### config.mk
export PLATFORM = asap7
export DESIGN_NAME = mem_bus_arbiter
export DESIGN_NICKNAME = d
export VERILOG_FILES = /design/src/rtl/mem_bus_arbiter.sv
export SDC_FILE = /design/constraint.sdc
export NUM_CORES = 1
export LEC_CHECK = 0
export ABC_CLOCK_PERIOD_IN_PS = 739
export BUFFER_PORTS_ARGS = -buffer_cell BUFx4_ASAP7_75t_R
export CAP_MARGIN = 40
export CELL_PAD_IN_SITES_DETAIL_PLACEMENT = 0
export CELL_PAD_IN_SITES_GLOBAL_PLACEMENT = 2
export CORE_ASPECT_RATIO = 0.5
export CORE_MARGIN = 1
export CORE_UTILIZATION = 29
export CORNER = TC
export CTS_BUF_LIST = BUFx16f_ASAP7_75t_R
export CTS_CLUSTER_SIZE = 14
export DETAILED_ROUTE_END_ITERATION = 8
export PLACE_DENSITY = 0.82
export SYNTH_ARGS = -nofsm -noshare
export SYNTH_HDL_FRONTEND = slang
export SYNTH_SLANG_ARGS = --single-unit
export TNS_END_PERCENT = 10
### constraint.sdc
# times in ps, capacitances in fF
create_clock -name clk -period 739 [get_ports clk]
set_input_delay 184.75 -clock clk [delete_from_list [all_inputs] [get_ports clk]]
set_output_delay 184.75 -clock clk [all_outputs]
set_load 3 [all_outputs]
### src/rtl/mem_bus_arbiter.sv
// Two-port memory bus arbiter: an instruction-fetch port and a load/store
// port share one memory bus. Round-robin under contention, one outstanding
// transaction at a time, optional timeout on the memory acknowledge.
// Handshake: a requester raises its req with stable address/data fields and
// holds them until it sees its one-cycle ack; the memory sees mem_req high
// with stable fields for the whole transaction and completes it with a
// one-cycle mem_ack (mem_rdata valid in that cycle). Every output is driven
// from a flop or a decode of flops, so there is no input-to-output path.
module mem_bus_arbiter #(
  parameter int ADDR_WIDTH = 32,
  parameter int DATA_WIDTH = 32,
  parameter int TIMEOUT    = 255
) (
  input  logic                  clk,
  input  logic                  rst,
  input  logic                  f_req,
  input  logic [ADDR_WIDTH-1:0] f_addr,
  output logic                  f_ack,
  output logic                  f_err,
  output logic [DATA_WIDTH-1:0] f_rdata,
  input  logic                  d_req,
  input  logic [ADDR_WIDTH-1:0] d_addr,
  input  logic                  d_we,
  input  logic [DATA_WIDTH-1:0] d_wdata,
  output logic                  d_ack,
  output logic                  d_err,
  output logic [DATA_WIDTH-1:0] d_rdata,
  output logic                  mem_req,
  output logic [ADDR_WIDTH-1:0] mem_addr,
  output logic                  mem_we,
  output logic [DATA_WIDTH-1:0] mem_wdata,
  input  logic                  mem_ack,
  input  logic [DATA_WIDTH-1:0] mem_rdata,
  output logic                  busy,
  output logic [1:0]            dbg_state
);

  typedef enum logic [1:0] {
    S_IDLE = 2'd0,
    S_BUSY = 2'd1,
    S_RESP = 2'd2
  } state_e;

  // Port identifiers used for the grant and the round-robin pointer.
  localparam logic PORT_FETCH = 1'b0;
  localparam logic PORT_DATA  = 1'b1;

  // A zero TIMEOUT disables the timeout; keep the counter at least 1 bit wide.
  localparam bit              TO_EN   = (TIMEOUT > 0);
  localparam int              CW      = (TIMEOUT > 0) ? $clog2(TIMEOUT + 1) : 1;
  localparam logic [CW-1:0]   TO_LAST = CW'(TIMEOUT - 1);
  localparam logic [CW-1:0]   CNT_ONE = CW'(1);

  state_e                state_q, state_d;
  logic                  last_q, last_d;
  logic                  gnt_q, gnt_d;
  logic [CW-1:0]         cnt_q, cnt_d;
  logic [ADDR_WIDTH-1:0] addr_q, addr_d;
  logic                  we_q, we_d;
  logic [DATA_WIDTH-1:0] wdata_q, wdata_d;
  logic                  f_ack_q, f_ack_d;
  logic                  f_err_q, f_err_d;
  logic [DATA_WIDTH-1:0] f_rdata_q, f_rdata_d;
  logic                  d_ack_q, d_ack_d;
  logic                  d_err_q, d_err_d;
  logic [DATA_WIDTH-1:0] d_rdata_q, d_rdata_d;

  logic                  pick;
  logic [DATA_WIDTH-1:0] resp_data;

  // Next-state, grant selection and response generation.
  always_comb begin
    state_d   = state_q;
    last_d    = last_q;
    gnt_d     = gnt_q;
    cnt_d     = cnt_q;
    addr_d    = addr_q;
    we_d      = we_q;
    wdata_d   = wdata_q;
    f_ack_d   = 1'b0;
    f_err_d   = 1'b0;
    f_rdata_d = '0;
    d_ack_d   = 1'b0;
    d_err_d   = 1'b0;
    d_rdata_d = '0;
    // Under contention the port that did not win last time goes first.
    pick      = (f_req && d_req) ? ~last_q : d_req;
    // Stores return zero data; loads and fetches return the memory word.
    resp_data = (gnt_q == PORT_DATA && we_q) ? '0 : mem_rdata;

    case (state_q)
      S_IDLE: begin
        if (f_req || d_req) begin
          state_d = S_BUSY;
          gnt_d   = pick;
          last_d  = pick;
          cnt_d   = '0;
          if (pick == PORT_DATA) begin
            addr_d  = d_addr;
            we_d    = d_we;
            wdata_d = d_wdata;
          end else begin
            addr_d  = f_addr;
            we_d    = 1'b0;
            wdata_d = '0;
          end
        end
      end
      S_BUSY: begin
        // mem_ack is checked first so it wins a tie with the timeout.
        if (mem_ack) begin
          state_d = S_RESP;
          if (gnt_q == PORT_DATA) begin
            d_ack_d   = 1'b1;
            d_rdata_d = resp_data;
          end else begin
            f_ack_d   = 1'b1;
            f_rdata_d = resp_data;
          end
        end else if (TO_EN && cnt_q == TO_LAST) begin
          state_d = S_RESP;
          if (gnt_q == PORT_DATA) begin
            d_ack_d = 1'b1;
            d_err_d = 1'b1;
          end else begin
            f_ack_d = 1'b1;
            f_err_d = 1'b1;
          end
        end else begin
          cnt_d = cnt_q + CNT_ONE;
        end
      end
      S_RESP: begin
        state_d = S_IDLE;
      end
      default: begin
        state_d = S_IDLE;
      end
    endcase
  end

  // State and datapath registers; reset abandons any transfer in flight.
  always_ff @(posedge clk or posedge rst) begin
    if (rst) begin
      state_q   <= S_IDLE;
      last_q    <= PORT_DATA;
      gnt_q     <= PORT_FETCH;
      cnt_q     <= '0;
      addr_q    <= '0;
      we_q      <= 1'b0;
      wdata_q   <= '0;
      f_ack_q   <= 1'b0;
      f_err_q   <= 1'b0;
      f_rdata_q <= '0;
      d_ack_q   <= 1'b0;
      d_err_q   <= 1'b0;
      d_rdata_q <= '0;
    end else begin
      state_q   <= state_d;
      last_q    <= last_d;
      gnt_q     <= gnt_d;
      cnt_q     <= cnt_d;
      addr_q    <= addr_d;
      we_q      <= we_d;
      wdata_q   <= wdata_d;
      f_ack_q   <= f_ack_d;
      f_err_q   <= f_err_d;
      f_rdata_q <= f_rdata_d;
      d_ack_q   <= d_ack_d;
      d_err_q   <= d_err_d;
      d_rdata_q <= d_rdata_d;
    end
  end

  // Output decode from registered state only.
  always_comb begin
    mem_req   = (state_q == S_BUSY);
    busy      = (state_q != S_IDLE);
    dbg_state = state_q;
    mem_addr  = addr_q;
    mem_we    = we_q;
    mem_wdata = wdata_q;
    f_ack     = f_ack_q;
    f_err     = f_err_q;
    f_rdata   = f_rdata_q;
    d_ack     = d_ack_q;
    d_err     = d_err_q;
    d_rdata   = d_rdata_q;
  end

endmodule

# Yosys cells after proc, flatten, opt, wreduce, memory -nomap -nowiden
# Cells that the tools add are included.
# classes
reduce_logical	9
mux	31
bitwise_logic	1
eq_ne	6
add_sub_neg	1
# op_table
op	n
32-bit 2-to-1 mux	9
8-bit 2-to-1 mux	3
8-bit one-hot mux with 2 select lines	1
1-bit 2-to-1 mux	14
8-bit by 1-bit adder with 8-bit output, second input constant	1
8-bit equality test, second input constant	1
2-bit 2-to-1 mux	3
2-bit != test, second input constant	3
2-bit one-hot mux with 2 select lines	1
2-bit AND reduction	2
4-bit AND reduction	1
2-bit nonzero test	2
3-bit by 1-bit != test with 1-bit output, second input constant	1
2-bit by 1-bit equality test with 1-bit output, second input constant	1
1-bit logical AND	2
2-bit zero test	1
1-bit logical OR	1
1-bit NOT	1
# word_totals
output_inout_bits	137
inputBits	134
register_bits	145
elab_cells	61

# Depth between registers and ports, before layout
# logic_depth
depth_word	5
mapped_depth	5
depth_no_buf	4

# Least setup slack after synthesis
# OpenSTA, ideal clock, no wires.
# synth_timing
path_type	input -> register
startpoint	in d_req
endpoint	reg addr_q[10] (netlist: mem_addr[10])
t_required_ps	720.2
path_buffers	3
stages	5
setup_time_ps	18.8
slack_ps	385.9
arrival_ps	334.3
path_cell_list	BUFx2 > OAI21x1 > BUFx2 > BUFx2 > OA21x2
# synth_via
elab_chain_cells	3
word_cells_on_any_way	5
cone_classes	2 x mux; 3 x reduce/logical
# synth_rtl
element	line_no	text
from (decl)	21	input logic d_req,
1-bit logical AND	87	pick = (f_req && d_req) ? ~last_q : d_req;
1-bit 2-to-1 mux	87	
32-bit 2-to-1 mux	98	if (pick == PORT_DATA) begin
to (signal assigned)	163	addr_q <= addr_d;
to (decl)	58	logic [ADDR_WIDTH-1:0] addr_q, addr_d;
# Several ways; a longest one is shown, not always the timed one.
# A chain may end at the register's enable or synchronous reset.

# Worst setup path in the final report
# layout_timing
startpoint	reg state_q[0] (netlist: dbg_state[0])
endpoint	out busy
# layout_via
elab_chain_cells	1
# layout_rtl
element	line_no	text
from (decl)	54	state_e state_q, state_d;
from (signal assigned)	159	state_q <= state_d;
2-bit nonzero test	178	busy = (state_q != S_IDLE);
to (decl)	34	output logic busy,
# No other way between the ends.

==> metrics list <==
- Outcome: finished, final reports clean
* Total detailed-routing wirelength: 2420 um
- The floorplan has 46 rows.
* Die span in x: 27.1 um
- The first global-routing pass estimated around 3700 um of wire.
* Via count: 7139
- Combined area of all synthesized cells: 91.4 sq um
- CTS clk-pin slew, worst paths: around 11 ps
* Dpl hpwl: approximately 1800 um
* Post_cts resized: 0
- H-tree Lvls: 4
- The worst-case IR drop observed on VDD is 0.00276 V.
* GRT busiest layer: M3
* #FFs+latches synth: 145
- Once the clock tree was built, the setup fixing pass inserted 0 buffers.
- 271 I/O pins were placed.
* Upper clock frequency limit: 2260 MHz
- Actual transition at the worst max-transition pin: ~290 ps
- After Yosys synthesis, full adders, half adders and majority gates account for 0% of the synthesized area.
- After detailed routing, the average wire length per cell comes to 2.18 um.
- TritonCTS built the clock tree.
- Buffers placed on the I/O ports in this run total 270.
- In this run, distinct cell masters in the synthesized netlist total 21.
- Number of setup violations in the final report: 0
- Number of buffers inserted during clock tree synthesis: 17
* Global-route M4 utilization: 2.95%
- Type of the worst min-delay path: reg2reg
* Area growth syn-to-layout: 44.8%
- Power spread over the standard cell area amounts to about 8000 nW/um^2.
- Required time at the endpoint of the critical path: around 550 ps
- Setup_tns: 0 ps
- For this configuration, the core starts out at a cell density of 29.4%.
* Slowest-stage cell, CP: AND2x2_ASAP7_75t_R
* Synth warnings: 1
- Arrival time reported for the critical path endpoint: 258 ps
- Global Route M2 Usage: 13.6%
- At the end of the flow, the number of nets in the layout was 1140.
- In this run the clock root is driven by a BUFx16f_ASAP7_75t_R.
* Largest net degree at the start of global routing: 101
* Fin. max-slew vios: 0
* Final weighted congestion in routability-driven placement: 0.548
- Measured against its own limit, the worst slew margin works out to 8.16%.
* Period utilization: 59.9%
* Placeable Area: 311 sq um
* Commonest cells after routing, fill and taps aside: BUFx4_ASAP7_75t_R, INVx1_ASAP7_75t_R, DFFASRHQNx1_ASAP7_75t_R, TIEHIx1_ASAP7_75t_R, AND3x1_ASAP7_75t_R
* Combinational family with the most area after synthesis: compound AO/OA/AOI/OAI gates
- Family with the most delay on the worst path: simple AND/OR/NAND/NOR gates
- Number of hold violations in the final report: 0
* Number of DRC violations after detailed routing: 0
- Sequential cell area fraction in the yosys report: approximately three fifths
- Summed over all cells, the static leakage comes to 0.102 uW.
* Count of routing violations after the opening detailed-route iteration: between 100 and 150
* Clock Skews: ~9 ps
- After clock tree synthesis, the flow added hold-fix buffers numbering 0.
* M3 track utilization from global routing: 15.2%
- Antenna diode count: 0
- Start-to-end type of the worst setup path: reg2out
- Worst-skew pair later-pin latency: 63 ps
- The post-route netlist has 38.2% of its cells at a drive strength greater than 1.
* Synthesized netlist cell count: 607
- Traced cell by cell, the critical path runs through AND2x2 > INVx1 > BUFx4.
- Number of global-route vias before repair: 6952
- In this run the remaining antenna-violating nets after routing total 0.
* Avg Vias per Cell: 6.43
- Leaving out fill and tap cells, the most frequent cell in the layout is BUFx4_ASAP7_75t_R.
* Top fanout value on the critical path: 36
- A synthesized cell averages 0.151 sq um.
- The clock passes through at most 2 buffers.
- Summing the areas of all and, or, nand and nor instances in the mapped netlist gives 12.5% of the synthesized area.
- MaxCap Viol Count: 0
* Total Routing Usage GR: 7.56%
- For this run, the slowest stage of the critical path takes 73 ps.
* Unrepaired setup endpoints after global routing: false
- Xor and xnor area share after synthesis: 0.351%
- The first detailed-routing pass ran for 4 iterations.
* Final hold slack: 67.8 ps
- Type of element capturing the critical path: output pin
- The tree built by TritonCTS fans out to roughly 150 sinks.
- Vertical die dimension: 14.6 um
* Sum of overflow across all layers after global routing: 0
* Critical Path Start Type: register
- The smallest clock period supported by the final layout is computed as around 440 ps.
* Buffering stage count on the worst path with inverters included: 2
* Area fraction in compound gates after synthesis: 16.5%
* Overall die area: between 300 and 400 sq um
power breakdown:
group | total [uW] | switching (uW) | internal [uW]
Combinational | 466 | 243 | 223
Clock | 262 | 101 | 161
Sequential | 321 | 35.1 | 286
final timing paths:
| check | startpoint | cells after the start | to | slack [ps] |
|---|---|---|---|---|
| worst max-delay path | dbg_state[0] | 3 | busy | 296 |
| worst min-delay path | mem_wdata[15] | 2 | mem_wdata[15] | 68 |
| worst max register to register | dbg_state[0] | 6 | mem_addr[27] | 402 |
| worst min register to register | mem_wdata[15] | 2 | mem_wdata[15] | 68 |
| max in group asynchronous | rst | 3 | mem_addr[9] | 418 |
| min in group asynchronous | rst | 2 | d_rdata[3] | 169 |
cell type report:
class | instances | area, sq um
clock buffers | 17 | 5.45
clock inverters | 14 | 0.802
fillers | 1556 | 179
inverters | 145 | 6.40
multi-input cells | 272 | 26.8
flip-flops and latches | 145 | 55.0
well taps | 92 | 2.68
tie cells | 145 | 6.34
repair buffers | 280 | 28.9
flip-flops by register name, indices dropped and copies added, names as in the netlist, 2 cells and up:
| register | flops |
|---|---|
| cnt_q | 8 |
| d_rdata | 32 |
| dbg_state | 2 |
| f_rdata | 32 |
| mem_addr | 32 |
| mem_wdata | 32 |
worst reg2reg max path: stages, from the launching register on:
cell	delay (ps)
DFFASRHQNx1_ASAP7_75t_R	72
AND2x2_ASAP7_75t_R	73
OAI21x1_ASAP7_75t_R	30
BUFx3_ASAP7_75t_R	42
BUFx24_ASAP7_75t_R	44
NAND2x1_ASAP7_75t_R	32
OA21x2_ASAP7_75t_R	23
per-layer routing:
metal / up-vias / part of all wire [%] / routed length, um
M1: 2634 / - / -
M2: 3800 / 32 / 772
M3: 428 / 49 / 1170
M4: 273 / 7.2 / 174
M5: 4 / 12 / 295
M6: 0 / 0 / 0
M7: - / 0 / 0
stage by stage:
stage          worst slack (ps)  utilization (%)  instance area (sq um)  total power (uW)  instances
4_1_cts                     296             42.4                    132              1050       1108
3_5_place_dp                288             40.4                    126               792       1077
3_3_place_gp                289             40.3                    125               783       1076
2_1_floorplan              2.70                -                   97.7               626        751
6_report                    296             42.5                    132              1050       1110
5_1_grt                     283             42.5                    132              1090       1110
synthesized netlist by cell type (all sizes together):
cell | count | area [sq um]
AND2 | 8 | 0.700
AND3 | 73 | 6.40
AO21 | 36 | 3.15
AO32 | 33 | 3.85
BUF | 44 | 3.22
DFFASRHQN | 145 | 55.0
INV | 145 | 6.36
NAND2 | 34 | 2.97
NOR2 | 1 | 0.0875
OA21 | 33 | 3.37
OA211 | 34 | 3.97
OAI21 | 6 | 0.700
OR3 | 4 | 0.350
OR4 | 3 | 0.306
OR5 | 5 | 0.598
TIEHI | 1 | 0.0437
XOR2 | 2 | 0.321
logic make-up (layout without fill, tap and decap cells):
logic type      count (synthesis)  after routing
compound gates                142            142
xor+xnor                        2              2
flops                         145            145
simple gates                  128            128
buf+inv                       189            456
other cells                     1            145
No activity file was read; power rests on OpenSTA's default activity.
